$ cat config.mk
export PLATFORM = ihp-sg13g2
export DESIGN_NAME = i2c_cmd_sequencer_flat
export DESIGN_NICKNAME = d
export VERILOG_FILES = /design/src/rtl/i2c_pkg.sv /design/src/rtl/i2c_cmd_sequencer_if.sv /design/src/rtl/i2c_cmd_fifo.sv /design/src/rtl/i2c_cmd_sequencer.sv /design/src/flat_wrapper.sv
export SDC_FILE = /design/constraint.sdc
export NUM_CORES = 1
export LEC_CHECK = 0
export BUFFER_PORTS_ARGS = -buffer_cell sg13g2_buf_2
export CORE_UTILIZATION = 40
export CTS_BUF_LIST = sg13g2_buf_8 sg13g2_buf_16
export DETAILED_ROUTE_END_ITERATION = 12
export GPL_ROUTABILITY_DRIVEN = 1
export SLEW_MARGIN = 20
export SYNTH_ARGS = -nofsm -noshare
export SYNTH_HDL_FRONTEND = slang
export SYNTH_SLANG_ARGS = --single-unit
$ cat constraint.sdc
create_clock -name clk_sys -period 3.66 [get_ports clk_sys]
set_clock_uncertainty 0.15 [all_clocks]
set_input_delay 1.098 -clock clk_sys [delete_from_list [all_inputs] [get_ports clk_sys]]
set_output_delay 1.098 -clock clk_sys [all_outputs]
set_load 0.01 [all_outputs]
$ cat src/rtl/i2c_pkg.sv
// Shared FSM state, command type and default bit-period timing for the
// I2C command sequencer and its FIFO.
package i2c_pkg;

  typedef enum logic [1:0] {
    IDLE,
    LAUNCH,
    BUSY,
    COLLECT
  } state_e;

  localparam int DEF_TICK_DIV = 500;
  localparam int DEF_WR_SLOTS = 24;
  localparam int DEF_RD_SLOTS = 33;
  localparam int DEF_GUARD    = 2;

  typedef struct packed {
    logic [7:0] addr;
    logic [7:0] data;
  } cmd_t;

endpackage

$ cat src/rtl/i2c_cmd_sequencer_if.sv
// Host command/response channel plus engine-side signals of the sequencer.
// slave = the sequencer, master = whoever drives host and engine inputs.
interface i2c_cmd_sequencer_if;

  logic        cmd_valid;
  logic        cmd_ready;
  logic [7:0]  cmd_addr;
  logic [7:0]  cmd_data;
  logic        rsp_valid;
  logic        rsp_ready;
  logic [15:0] rsp_data;
  logic        rsp_err;
  logic        i2c_en;
  logic [7:0]  i2c_addr;
  logic [7:0]  i2c_data;
  logic [15:0] i2c_rdata;
  logic        i2c_ack;
  logic        busy;

  modport slave (
    input  cmd_valid, cmd_addr, cmd_data, rsp_ready, i2c_rdata, i2c_ack,
    output cmd_ready, rsp_valid, rsp_data, rsp_err, i2c_en, i2c_addr, i2c_data, busy
  );

  modport master (
    output cmd_valid, cmd_addr, cmd_data, rsp_ready, i2c_rdata, i2c_ack,
    input  cmd_ready, rsp_valid, rsp_data, rsp_err, i2c_en, i2c_addr, i2c_data, busy
  );

endinterface

$ cat src/rtl/i2c_cmd_fifo.sv
// Synchronous command FIFO with show-ahead read; DEPTH must be a power of two.
module i2c_cmd_fifo
  import i2c_pkg::*;
#(
  parameter int DEPTH = 4
) (
  input  logic clk_sys,
  input  logic rst,
  input  logic i_push,
  input  cmd_t i_din,
  input  logic i_pop,
  output cmd_t o_dout,
  output logic o_full,
  output logic o_empty
);

  localparam int AW = (DEPTH > 1) ? $clog2(DEPTH) : 1;

  if (DEPTH < 2 || (DEPTH & (DEPTH - 1)) != 0) begin : g_depthCheck
    $error("i2c_cmd_fifo: DEPTH must be a power of two >= 2");
  end

  cmd_t        r_mem [DEPTH];
  logic [AW:0] r_wrPtr;
  logic [AW:0] r_rdPtr;
  logic        w_doPush;
  logic        w_doPop;

  assign w_doPush = i_push && !o_full;
  assign w_doPop  = i_pop && !o_empty;
  assign o_empty  = (r_wrPtr == r_rdPtr);
  assign o_full   = (r_wrPtr[AW] != r_rdPtr[AW]) && (r_wrPtr[AW-1:0] == r_rdPtr[AW-1:0]);
  assign o_dout   = r_mem[r_rdPtr[AW-1:0]];

  // Storage needs no reset: the pointers alone decide which entries are live.
  always_ff @(posedge clk_sys) begin
    if (w_doPush) r_mem[r_wrPtr[AW-1:0]] <= i_din;
  end

  always_ff @(posedge clk_sys or posedge rst) begin
    if (rst) begin
      r_wrPtr <= '0;
      r_rdPtr <= '0;
    end else begin
      if (w_doPush) r_wrPtr <= r_wrPtr + 1'b1;
      if (w_doPop)  r_rdPtr <= r_rdPtr + 1'b1;
    end
  end

endmodule

$ cat src/rtl/i2c_cmd_sequencer.sv
// Command front-end for the I2C engine: queues host commands, launches and times one
// transaction each, returns a response. NACK capture is enabled by I2C_SEQ_ACK_CHECK_EN.
module i2c_cmd_sequencer
  import i2c_pkg::*;
#(
  parameter int TICK_DIV   = DEF_TICK_DIV,
  parameter int WR_SLOTS   = DEF_WR_SLOTS,
  parameter int RD_SLOTS   = DEF_RD_SLOTS,
  parameter int GUARD      = DEF_GUARD,
  parameter int FIFO_DEPTH = 4
) (
  input  logic               clk_sys,
  input  logic               rst,
  i2c_cmd_sequencer_if.slave io_bus
);

  localparam int TW = (TICK_DIV > 1) ? $clog2(TICK_DIV) : 1;

  if (RD_SLOTS + GUARD > 63 || WR_SLOTS + GUARD > 63) begin : g_slotCheck
    $error("i2c_cmd_sequencer: slot count does not fit the 6-bit slot counter");
  end

  cmd_t          w_din;
  cmd_t          w_head;
  logic          w_push;
  logic          w_pop;
  logic          w_full;
  logic          w_empty;
  logic [5:0]    w_target;
  logic [5:0]    w_slotsNext;

  state_e        r_state;
  logic [TW-1:0] r_timer;
  logic [5:0]    r_slots;
  logic          r_en;
  logic [7:0]    r_addr;
  logic [7:0]    r_data;
  logic          r_rspValid;
  logic [15:0]   r_rspData;

  assign w_din       = {io_bus.cmd_addr, io_bus.cmd_data};
  assign w_push      = io_bus.cmd_valid && io_bus.cmd_ready;
  assign w_pop       = (r_state == IDLE) && !w_empty;
  assign w_target    = r_addr[0] ? 6'(RD_SLOTS + GUARD) : 6'(WR_SLOTS + GUARD);
  assign w_slotsNext = r_slots + 6'd1;

  i2c_cmd_fifo #(
    .DEPTH (FIFO_DEPTH)
  ) u_fifo (
    .clk_sys (clk_sys),
    .rst     (rst),
    .i_push  (w_push),
    .i_din   (w_din),
    .i_pop   (w_pop),
    .o_dout  (w_head),
    .o_full  (w_full),
    .o_empty (w_empty)
  );

`ifdef I2C_SEQ_ACK_CHECK_EN
  logic r_ackFlag;
  logic r_rspErr;
  assign io_bus.rsp_err = r_rspErr;
`else
  logic w_unusedAck;
  assign w_unusedAck    = io_bus.i2c_ack;
  assign io_bus.rsp_err = 1'b0;
`endif

  // COLLECT is entered on the same wrap that brings the slot count to target,
  // so rsp_valid rises 1 + slots*TICK_DIV clocks after the launch pulse.
  always_ff @(posedge clk_sys or posedge rst) begin
    if (rst) begin
      r_state    <= IDLE;
      r_timer    <= '0;
      r_slots    <= '0;
      r_en       <= 1'b0;
      r_addr     <= '0;
      r_data     <= '0;
      r_rspValid <= 1'b0;
      r_rspData  <= '0;
`ifdef I2C_SEQ_ACK_CHECK_EN
      r_ackFlag  <= 1'b0;
      r_rspErr   <= 1'b0;
`endif
    end else begin
      r_en <= 1'b0;
      case (r_state)
        IDLE: begin
          if (!w_empty) begin
            r_addr  <= w_head.addr;
            r_data  <= w_head.data;
            r_en    <= 1'b1;
            r_state <= LAUNCH;
          end
        end
        LAUNCH: begin
          r_timer <= '0;
          r_slots <= '0;
`ifdef I2C_SEQ_ACK_CHECK_EN
          r_ackFlag <= 1'b0;
`endif
          r_state <= BUSY;
        end
        BUSY: begin
`ifdef I2C_SEQ_ACK_CHECK_EN
          r_ackFlag <= r_ackFlag | io_bus.i2c_ack;
`endif
          if (r_timer == TW'(TICK_DIV - 1)) begin
            r_timer <= '0;
            r_slots <= w_slotsNext;
            if (w_slotsNext == w_target) begin
              r_rspValid <= 1'b1;
              r_rspData  <= r_addr[0] ? io_bus.i2c_rdata : 16'h0000;
`ifdef I2C_SEQ_ACK_CHECK_EN
              r_rspErr   <= r_ackFlag | io_bus.i2c_ack;
`endif
              r_state    <= COLLECT;
            end
          end else begin
            r_timer <= r_timer + 1'b1;
          end
        end
        COLLECT: begin
          if (r_rspValid && io_bus.rsp_ready) begin
            r_rspValid <= 1'b0;
            r_state    <= IDLE;
          end
        end
        default: r_state <= IDLE;
      endcase
    end
  end

  assign io_bus.cmd_ready = !w_full && !rst;
  assign io_bus.rsp_valid = r_rspValid;
  assign io_bus.rsp_data  = r_rspData;
  assign io_bus.i2c_en    = r_en;
  assign io_bus.i2c_addr  = r_addr;
  assign io_bus.i2c_data  = r_data;
  assign io_bus.busy      = (r_state != IDLE) || !w_empty;

endmodule

$ cat src/flat_wrapper.sv
// flat-port wrapper written by rule: the top's interface ports become plain ports
module i2c_cmd_sequencer_flat import i2c_pkg::*;
#(
  parameter int TICK_DIV   = DEF_TICK_DIV,
  parameter int WR_SLOTS   = DEF_WR_SLOTS,
  parameter int RD_SLOTS   = DEF_RD_SLOTS,
  parameter int GUARD      = DEF_GUARD,
  parameter int FIFO_DEPTH = 4
)
  (clk_sys, rst, io_bus_cmd_valid, io_bus_cmd_addr, io_bus_cmd_data, io_bus_rsp_ready, io_bus_i2c_rdata, io_bus_i2c_ack, io_bus_cmd_ready, io_bus_rsp_valid, io_bus_rsp_data, io_bus_rsp_err, io_bus_i2c_en, io_bus_i2c_addr, io_bus_i2c_data, io_bus_busy);
  i2c_cmd_sequencer_if io_bus_i ();
  input  logic clk_sys;
  input  logic rst;
  input wire logic [$bits(io_bus_i.cmd_valid)-1:0] io_bus_cmd_valid;
  input wire logic [$bits(io_bus_i.cmd_addr)-1:0] io_bus_cmd_addr;
  input wire logic [$bits(io_bus_i.cmd_data)-1:0] io_bus_cmd_data;
  input wire logic [$bits(io_bus_i.rsp_ready)-1:0] io_bus_rsp_ready;
  input wire logic [$bits(io_bus_i.i2c_rdata)-1:0] io_bus_i2c_rdata;
  input wire logic [$bits(io_bus_i.i2c_ack)-1:0] io_bus_i2c_ack;
  output wire logic [$bits(io_bus_i.cmd_ready)-1:0] io_bus_cmd_ready;
  output wire logic [$bits(io_bus_i.rsp_valid)-1:0] io_bus_rsp_valid;
  output wire logic [$bits(io_bus_i.rsp_data)-1:0] io_bus_rsp_data;
  output wire logic [$bits(io_bus_i.rsp_err)-1:0] io_bus_rsp_err;
  output wire logic [$bits(io_bus_i.i2c_en)-1:0] io_bus_i2c_en;
  output wire logic [$bits(io_bus_i.i2c_addr)-1:0] io_bus_i2c_addr;
  output wire logic [$bits(io_bus_i.i2c_data)-1:0] io_bus_i2c_data;
  output wire logic [$bits(io_bus_i.busy)-1:0] io_bus_busy;
  assign io_bus_i.cmd_valid = io_bus_cmd_valid;
  assign io_bus_i.cmd_addr = io_bus_cmd_addr;
  assign io_bus_i.cmd_data = io_bus_cmd_data;
  assign io_bus_i.rsp_ready = io_bus_rsp_ready;
  assign io_bus_i.i2c_rdata = io_bus_i2c_rdata;
  assign io_bus_i.i2c_ack = io_bus_i2c_ack;
  assign io_bus_cmd_ready = io_bus_i.cmd_ready;
  assign io_bus_rsp_valid = io_bus_i.rsp_valid;
  assign io_bus_rsp_data = io_bus_i.rsp_data;
  assign io_bus_rsp_err = io_bus_i.rsp_err;
  assign io_bus_i2c_en = io_bus_i.i2c_en;
  assign io_bus_i2c_addr = io_bus_i.i2c_addr;
  assign io_bus_i2c_data = io_bus_i.i2c_data;
  assign io_bus_busy = io_bus_i.busy;
  i2c_cmd_sequencer #(.TICK_DIV(TICK_DIV), .WR_SLOTS(WR_SLOTS), .RD_SLOTS(RD_SLOTS), .GUARD(GUARD), .FIFO_DEPTH(FIFO_DEPTH)) u_core (.clk_sys(clk_sys), .rst(rst), .io_bus(io_bus_i));
endmodule
==> metrics.txt, run 1 <==
total overflow reported by the global router 0; number of buffers created by CTS around 50; number of distinct library cells after synthesis 34; Slew HR 83.8%; max-fanout violation count 1; worst path cell trace buf_2, inv_1, and2_1, buf_2; largest net degree at the start of global routing 17; Metal4 layer wire length in the routed design 96 um; Ant. Diodes 0; number of violations reported at the end of detailed-routing iteration 0 140; outcome complete, but fails checks; HPWL after detailed placement 12400 um; CTS Sinks 121; Setup violations, final 0; critical path capture point type output pin; routed length on Metal2 between 9000 and 10000 um; number of ports placed on the die boundary 74; number of rows created at floorplan 41; Post-Synthesis Mean Instance Area 24.5 um^2; Final Util 51.4%; number of setup buffers added after CTS 0; slew at the pin closest to its max-slew limit 0.407 ns; total of flip-flops plus latches after synthesis 121; Cells after Synth 409; number of buffers inserted by port buffering ~70; height of the chip 193 um; failing checks max-fanout violations; Leakage 837 nW; most common library cell in the layout ignoring fill and taps dfrbpq_1; WHS 0.158 ns; detailed-route DRC error count 0; count of inserted tapcells 0; area enclosed by the die boundary 37400 um^2; worst skew pair latency 0.37 ns; cts repair resizes 0; clock tree from TritonCTS done; maximum clock path buffer count 3; cell family with the largest share of critical-path delay buffers and inverters; initial antenna violation count 0; final hold violation count 0; vias post-DR 3524; critical path's most frequent cell buf_2; number of nets in the finished design 636; Detailed Routing Iterations Pass 1 4; number of routed nets with antenna violations 0; final estimated routing congestion in global placement roughly 0.48; level count of the clock H-tree 5; clk root buf buf_8; unrepaired setup endpoints after global routing no; summed area of non-filler cells in the final layout ~13000 um^2; Arr. time, crit path 1.44 ns; warnings from Yosys 1; number of max-cap violations 0; Worst path max stage delay roughly 0.11 ns; Seq/Total Area, Yosys 59.1%; maximum fanout count along the critical path 6; aggregate routed wire length 17300 um; top-area cell type share of the netlist area 59.1%; class of the tightest hold or removal check reg2reg; Final Slew Violations 0; total power divided by cell area between 300 and 400 nW/um^2; maximum VDD drop 6960 uV; number of global-route vias before repair roughly 3900; leading post-synthesis cells by cell area dfrbpq_1, mux2_1, mux4_1; Placed Area 11000 um^2; Detail Route Metal3 WL ~8000 um; Horiz. Die Dim between 150 and 200 um; wire length of the first global-routing pass approximately 27000 um; Req. time, crit path 2.41 ns; All-Layer GR Usage approximately 6.4%; max frequency 0.372 GHz; library cell contributing the largest single delay on the critical path and2_1; synthesized cell area 10000 um^2; clock transition at the registers of the reported paths ~0.03 ns; Fin Setup TNS 0 ns; Worst Setup Path Type in2out; final clock period utilization by the worst path 73.5%; final worst path period need roughly 2.7 ns; fraction of final layout cells sized beyond drive strength 1 21.5%; core box area 24500 um^2; post-detailed-route wirelength per cell 28.7 um; # hold bufs at CTS 0; library cell with the largest summed area after synthesis dfrbpq_1; most frequent cells in the layout dfrbpq_1, mux2_1, buf_2, tiehi, buf_8; area growth from synthesis to final layout 25.5%; buffers and inverters on the worst path 3; CP Launch Type input port; post-DR vias/cell ~5.8; Initial Util 41.0%
## power by group
| group | internal, W | switching, W | total (W) |
|---|---|---|---|
| logic | 0.000296 | 0.000131 | 0.000427 |
| clock network | 0.00130 | 0.000508 | 0.00181 |
| registers | 0.00229 | 0.000131 | 0.00242 |
| total | 0.00388 | 0.000770 | 0.00465 |
## flip-flops by register name, summed over array words and instances (netlist names)
signal,cells
u_core.u_fifo.r_mem,64
u_core.io_bus.rsp_data,16
u_core.r_timer,9
u_core.io_bus.i2c_addr,8
u_core.io_bus.i2c_data,8
u_core.r_slots,6
u_core.u_fifo.r_rdPtr,3
u_core.u_fifo.r_wrPtr,3
u_core.r_state,2
u_core.io_bus.i2c_en,1
u_core.io_bus.rsp_valid,1
## metal layers
metal | GRT usage (%) | share of wire [%] | vias up
Metal1 | - | - | 1895
Metal5 | 0 | 0 | -
Metal2 | 15.6 | 53 | 1619
Metal4 | 0 | 0.55 | 0
Metal3 | 10.5 | 46 | 10
## cell type report
class	instances	area (um^2)
tie cells	65	472
fillers	1316	11900
inverters	13	70.8
repair buffers	103	876
clock buffers	49	1500
clock inverters	7	38.1
multi-input cells	246	3700
flip-flops and latches	121	5930
## worst reg2reg max path, delay by kind of cell (launching register included)
| family | cells | stage delay [ns] |
|---|---|---|
| AND/OR/NAND/NOR | 3 | 0.57 |
| AO/OA/AOI/OAI | 1 | 0.16 |
| flip-flops | 1 | 0.24 |
| multiplexers | 1 | 0.23 |
| buffers and inverters | 3 | 0.60 |
## stage by stage
step           cells  setup WS [ns]  total power (W)
2_1_floorplan    472          0.221          0.00274
3_3_place_gp     548          0.970          0.00283
3_5_place_dp     548          0.971          0.00286
4_1_cts          604          0.969          0.00468
5_1_grt          604          0.937          0.00482
6_report         604          0.970          0.00465
## path summary, 6_finish.rpt
kind | end | cells past startpoint | slack [ns] | start
hold reg to reg | u_core.u_fifo.r_rdPtr[2]$_DFFE_PP0P_ | 1 | 0.16 | u_core.u_fifo.r_rdPtr[2]$_DFFE_PP0P_
hold / removal | u_core.u_fifo.r_rdPtr[2]$_DFFE_PP0P_ | 1 | 0.16 | u_core.u_fifo.r_rdPtr[2]$_DFFE_PP0P_
setup reg to reg | u_core.io_bus.rsp_data[13]$_DFFE_PP0P_ | 8 | 1.58 | u_core.r_state[1]$_DFFE_PP0P_
min in group asynchronous | u_core.io_bus.rsp_data[3]$_DFFE_PP0P_ | 2 | 0.86 | rst
max in group asynchronous | u_core.u_fifo.r_rdPtr[1]$_DFFE_PP0P_ | 5 | 1.67 | rst
setup / recovery | io_bus_cmd_ready | 4 | 0.97 | rst
## cell families (layout without fill, tap and decap cells)
group	after synthesis	count (layout)	synth area share, %
flops	121	121	59.1
mux	114	114	23.9
simple gates	86	86	7.85
buf+inv	40	172	3.87
compound gates	33	33	3.18
xor+xnor	13	13	1.88
other cells	2	65	0.145
## synth_stat cells
library cell and number:
dfrbpq_1 121, mux2_1 91, and2_1 20, mux4_1 16
o21ai_1 16, nand2_1 14, inv_1 13, a21oi_1 11
buf_1 11, nand3_1 10, nor2_1 9, nor3_1 9
buf_2 8, xnor2_1 8, mux2_2 7, buf_4 5
nor4_1 5, xor2_1 5, nand2b_1 4, nor2b_1 4
a21o_1 3, nand4_1 3, a22oi_1 2, buf_8 2
or2_1 2, or4_1 2, a21oi_2 1, and4_1 1
buf_16 1, nand2_2 1, nor4_2 1, or3_1 1
tiehi 1, tielo 1
(Power assumes the default switching activity.)
==> inputs of run 2 (changes only) <==
==> constraint.sdc (replaced) <==
create_clock -name clk_sys -period 2.6 [get_ports clk_sys]
set_clock_uncertainty 0.15 [all_clocks]
set_input_delay 0.78 -clock clk_sys [delete_from_list [all_inputs] [get_ports clk_sys]]
set_output_delay 0.78 -clock clk_sys [all_outputs]
set_load 0.01 [all_outputs]
==> run 2 against run 1 <==
- the flow still finishes with violations (max-fanout violations)
- die area is the same
- worst setup slack lost 0.57 ns
- clock-buffer cell count is the same
==> metrics.txt, run 2 (synthesis gave the netlist of run 1 again) <==
number of global-route vias before repair 3967; number of max-cap violations 0; cell count after placement 551; final hold violation count 0; P_sw 0.00108 W; Fin Setup TNS 0 ns; most frequent cells in the layout dfrbpq_1, mux2_1, buf_2, tiehi, buf_8; worst path cell trace xor2_1, or3_1, and2_1, buf_2; aggregate routed wire length 17000 um; total power divided by cell area 519 nW/um^2; Leakage between 800 and 900 nW; level count of the clock H-tree 5; number of ports placed on the die boundary 74; clock share of power 38.9%; end point of the most critical hold path u_core.io_bus.i2c_data[4]$_DFFE_PP0P_; HPWL after detailed placement approximately 12000 um; R2R depth 8; Initial Util between 40 and 50%; slew at the pin closest to its max-slew limit 0.414 ns; CP Launch Type register; maximum VDD drop 5600 uV; routed length on Metal2 9320 um; clock transition at the registers of the reported paths ~0.030 ns; number of violations reported at the end of detailed-routing iteration 0 130; max FFs per register 64; area enclosed by the die boundary 37400 um^2; number of nets in the finished design 639; library cell contributing the largest single delay on the critical path dfrbpq_1; Horiz. Die Dim 193 um; clock tree from TritonCTS done; multi-input logic area 3700 um^2; max-fanout violation count 1; initial antenna violation count 0; detailed-route DRC error count 0; total overflow reported by the global router 0; FILL cells 1282; Net Sw Frac 16.5%; largest net degree at the start of global routing 17; max frequency 0.454 GHz; height of the chip 193 um; core box area 24500 um^2; maximum clock path buffer count 3; post-DR vias/cell 5.75; number of setup buffers added after CTS 0; worst skew pair latency 0.36 ns; final estimated routing congestion in global placement 0.474; Arr. time, crit path around 1.3 ns; class of the tightest hold or removal check reg2reg; Metal4 layer wire length in the routed design 115 um; vias post-DR 3493; Placed Area 11100 um^2; summed area of non-filler cells in the final layout about 13000 um^2; WHS about 0.16 ns; Worst path max stage delay 0.38 ns; number of buffers created by CTS 49; power share of the sequential group just over 50%; register area 5930 um^2; Ant. Diodes 0; Final Util 51.5%; area growth from synthesis to final layout 25.8%; number of routed nets with antenna violations 0; critical path capture point type output pin; internal power component about 0.0055 W; WHS Path Cells 1; cts repair resizes 0; maximum fanout count along the critical path 8; CP startpoint u_core.u_fifo.r_rdPtr[0]$_DFFE_PP0P_; Setup violations, final 0; fraction of final layout cells sized beyond drive strength 1 22.1%; number of rows created at floorplan 41; post-detailed-route wirelength per cell 28.0 um; Final Non-Filler Cells 607; Worst Setup Path Type reg2out; outcome complete, but fails checks; most common library cell in the layout ignoring fill and taps dfrbpq_1; Worst Hold Launch u_core.io_bus.i2c_data[4]$_DFFE_PP0P_; Req. time, crit path 1.67 ns; All-Layer GR Usage 6.29%; CTS Sinks around 120; FF-to-FF setup slack 0.69 ns; part of the power in combinational logic 9.2%; Detail Route Metal3 WL 7560 um; Detailed Routing Iterations Pass 1 4; unrepaired setup endpoints after global routing no; clk root buf buf_8; # hold bufs at CTS 0; Final Slew Violations 0; count of inserted tapcells 0; wire length of the first global-routing pass between 20000 and 30000 um; Slew HR 83.5%; number of buffers inserted by port buffering 71; final clock period utilization by the worst path 84.7%; endpoint of the worst-slack reg-to-reg timing path u_core.io_bus.rsp_data[8]$_DFFE_PP0P_; final worst path period need about 2.2 ns; failing checks max-fanout violations; worst reg2reg startpoint u_core.r_state[1]$_DFFE_PP0P_
==> run 2: worst max path at each step <==
stage | endpoint | slack (ns) | cells past startpoint
2_1_floorplan | io_bus_cmd_ready | 0.26 | 2
3_3_place_gp | u_core.u_fifo.r_mem[1][7]$_DFFE_PP_ | 0.43 | 6
3_5_place_dp | u_core.u_fifo.r_mem[1][9]$_DFFE_PP_ | 0.40 | 6
4_1_cts | io_bus_cmd_ready | 0.36 | 4
5_1_grt | io_bus_busy | 0.29 | 4
6_report | io_bus_cmd_ready | 0.40 | 4
==> run 2: worst max-delay path: cells and delay by family (launching register included) <==
| kind | cells | cell delay [ns] |
|---|---|---|
| flip-flops | 1 | 0.38 |
| AND/OR/NAND/NOR | 2 | 0.24 |
| XOR/XNOR | 1 | 0.20 |
| buffers and inverters | 1 | 0.09 |
==> run 2: area by class of cell <==
class,count,share of cell area (%)
flip-flops and latches,121,47.0
multi-input cells,246,29.3
clock buffers,49,11.9
repair buffers,106,7.16
tie cells,65,3.74
inverters,13,0.575
clock inverters,7,0.302
==> run 2: metrics by stage <==
| step | power, W | setup WS [ns] |
|---|---|---|
| after floorplan | 0.00386 | 0.260 |
| after global placement | 0.00398 | 0.432 |
| after detailed placement | 0.00402 | 0.398 |
| after CTS | 0.00658 | 0.362 |
| after global routing | 0.00677 | 0.286 |
| final | 0.00654 | 0.399 |
==> run 2: power by group through the flow <==
stage	Sequential [W]	Combinational, W	Clock, W
2_1_floorplan	0.00335	0.000508	0
3_3_place_gp	0.00340	0.000580	0
3_5_place_dp	0.00342	0.000598	0
4_1_cts	0.00340	0.000606	0.00257
5_1_grt	0.00344	0.000658	0.00267
6_report	0.00340	0.000599	0.00255
==> run 2: layer usage <==
layer | share of wire, % | track usage [%] | up-vias
Metal1 | - | - | 1890
Metal3 | 44 | 9.97 | 18
Metal5 | 0 | 0 | -
Metal4 | 0.68 | 0 | 0
Metal2 | 55 | 15.8 | 1585
==> inputs of run 3 (changes only) <==
==> constraint.sdc (replaced) <==
create_clock -name clk_sys -period 1.8 [get_ports clk_sys]
set_clock_uncertainty 0.15 [all_clocks]
set_input_delay 0.54 -clock clk_sys [delete_from_list [all_inputs] [get_ports clk_sys]]
set_output_delay 0.54 -clock clk_sys [all_outputs]
set_load 0.01 [all_outputs]
==> run 3 against run 2 <==
- the run still ends with max-fanout violations unresolved
- register-to-register slack worse by 0.49 ns
- cell area increased by 1.3%
- sequential share of layout area down 0.54 points
- combinational power rose by 51%
- worst setup slack worse by 0.32 ns
- cell count is 2.1% higher
- clock-buffer cell count stayed put
- sequential power grew 44%
- largest power group unchanged
==> metrics.txt, run 3 (synthesis gave the netlist of run 1 again) <==
final hold violation count 0; Detailed Routing Iterations Pass 1 4; number of violations reported at the end of detailed-routing iteration 0 130; total overflow reported by the global router 0; Final Non-Filler Cells 620; max-fanout violation count 1; Setup violations, final 0; # hold bufs at CTS 0; Req. time, crit path 1.11 ns; CTS Sinks about 120; failing checks max-fanout violations; max frequency approximately 0.58 GHz; FF-to-FF setup slack approximately 0.20 ns; All-Layer GR Usage 6.36%; slew at the pin closest to its max-slew limit 0.406 ns; number of buffers inserted by port buffering 71; class of the tightest hold or removal check reg2reg; cell count after placement 558; CP Launch Type register; Placed Area about 11000 um^2; area enclosed by the die boundary ~37000 um^2; number of routed nets with antenna violations 0; HPWL after detailed placement 12400 um; max FFs per register 64; maximum fanout count along the critical path 4; most common library cell in the layout ignoring fill and taps dfrbpq_1; maximum clock path buffer count 3; outcome complete, but fails checks; level count of the clock H-tree 5; core box area 24500 um^2; Worst Setup Path Type reg2out; worst skew pair latency 0.37 ns; clk root buf buf_8; height of the chip around 190 um; Total Power 0.00948 W; Initial Util 41.0%; Ant. Diodes 0; post-detailed-route wirelength per cell 27.9 um; final clock period utilization by the worst path 95.7%; most frequent cells in the layout dfrbpq_1, mux2_1, buf_2, tiehi, buf_1; final estimated routing congestion in global placement 0.486; critical path capture point type output pin; detailed-route DRC error count 0; number of nets in the finished design between 600 and 700; total power divided by cell area 742 nW/um^2; number of ports placed on the die boundary 74; initial antenna violation count 0; Setup WS pre-CTS -0.000419 ns; Horiz. Die Dim between 150 and 200 um; number of rows created at floorplan 41; clock transition at the registers of the reported paths ~0.020 ns; vias post-DR 3620; Final Slew Violations 0; unrepaired setup endpoints after global routing yes; count of inserted tapcells 0; FILL cells 1284; number of max-cap violations 0; Leakage 833 nW; Arr. time, crit path 1.03 ns; clock tree from TritonCTS done; fraction of final layout cells sized beyond drive strength 1 24.0%; number of global-route vias before repair 3950; largest net degree at the start of global routing 17; post-layout worst setup margin 0.0779 ns; aggregate routed wire length 17300 um; summed area of non-filler cells in the final layout 12800 um^2; wire length of the first global-routing pass 26900 um; number of buffers created by CTS 49; area growth from synthesis to final layout 27.4%; final worst path period need around 1.7 ns; Slew HR 83.8%; Fin Setup TNS 0 ns; maximum VDD drop 8810 uV; post-DR vias/cell around 5.8
## run 3: changes by cell type in the layout (fill, tap and decap cells not counted), moves of 3 or more
cell | previous run | this run
dfrbpq_1 | 121 | 117
dfrbpq_2 | 0 | 4
buf_4 | 0 | 3
buf_2 | 74 | 79
buf_1 | 32 | 36
## run 3: layout make-up
| type | count | area (um^2) | share of cell area [%] |
|---|---|---|---|
| sequential | 121 | 5930 | 46.4 |
| multi-input combinational | 246 | 3710 | 29.0 |
| clock buffer | 49 | 1500 | 11.8 |
| timing repair buffer | 119 | 1050 | 8.18 |
| tie | 65 | 472 | 3.69 |
| inverter | 13 | 76.2 | 0.596 |
| clock inverter | 7 | 38.1 | 0.298 |
## run 3: layer usage
layer,track usage [%],up-vias,part of all wire (%),wire length (um)
Metal1,-,1926,-,-
Metal2,15.5,1651,54,9310
Metal3,10.4,43,45,7790
Metal4,0.0357,0,1.2,200
Metal5,0,-,0,0
## run 3: stage by stage
step / hold slack [ns] / utilization [%]
floorplan: 0.133 / -
global placement: 0.149 / 45.7
detailed placement: 0.160 / 45.7
CTS: 0.161 / 52.0
global route: 0.171 / 52.2
finish: 0.161 / 52.2
## run 3: final timing paths
path | start | to | cells after the start
hold / removal | u_core.u_fifo.r_wrPtr[0]$_DFFE_PP0P_ | u_core.u_fifo.r_wrPtr[0]$_DFFE_PP0P_ | 1
setup / recovery | u_core.u_fifo.r_rdPtr[1]$_DFFE_PP0P_ | io_bus_cmd_ready | 4
setup reg to reg | u_core.r_timer[5]$_DFFE_PP0P_ | u_core.io_bus.rsp_data[15]$_DFFE_PP0P_ | 6
min in group asynchronous | rst | u_core.io_bus.i2c_data[4]$_DFFE_PP0P_ | 3
max in group asynchronous | rst | u_core.io_bus.i2c_data[5]$_DFFE_PP0P_ | 5
hold reg to reg | u_core.u_fifo.r_wrPtr[0]$_DFFE_PP0P_ | u_core.u_fifo.r_wrPtr[0]$_DFFE_PP0P_ | 1
## run 3: what timing repair did
item | CTS | global route
endpoints found under the setup margin | 2 | 2
setup buffers | 0 | 6
pin swaps | 0 | 4
resized for setup | 3 | 3
## run 3: power by group
part	switching [W]	internal (W)
logic	0.000273	0.000628
clock network	0.00103	0.00264
registers	0.000254	0.00465
total	0.00156	0.00792
## run 3: critical path, cell delays in order (launching register included)
cell and delay (ns):
dfrbpq_2 0.20, xor2_1 0.12, or3_1 0.17, and2_1 0.08
buf_2 0.09
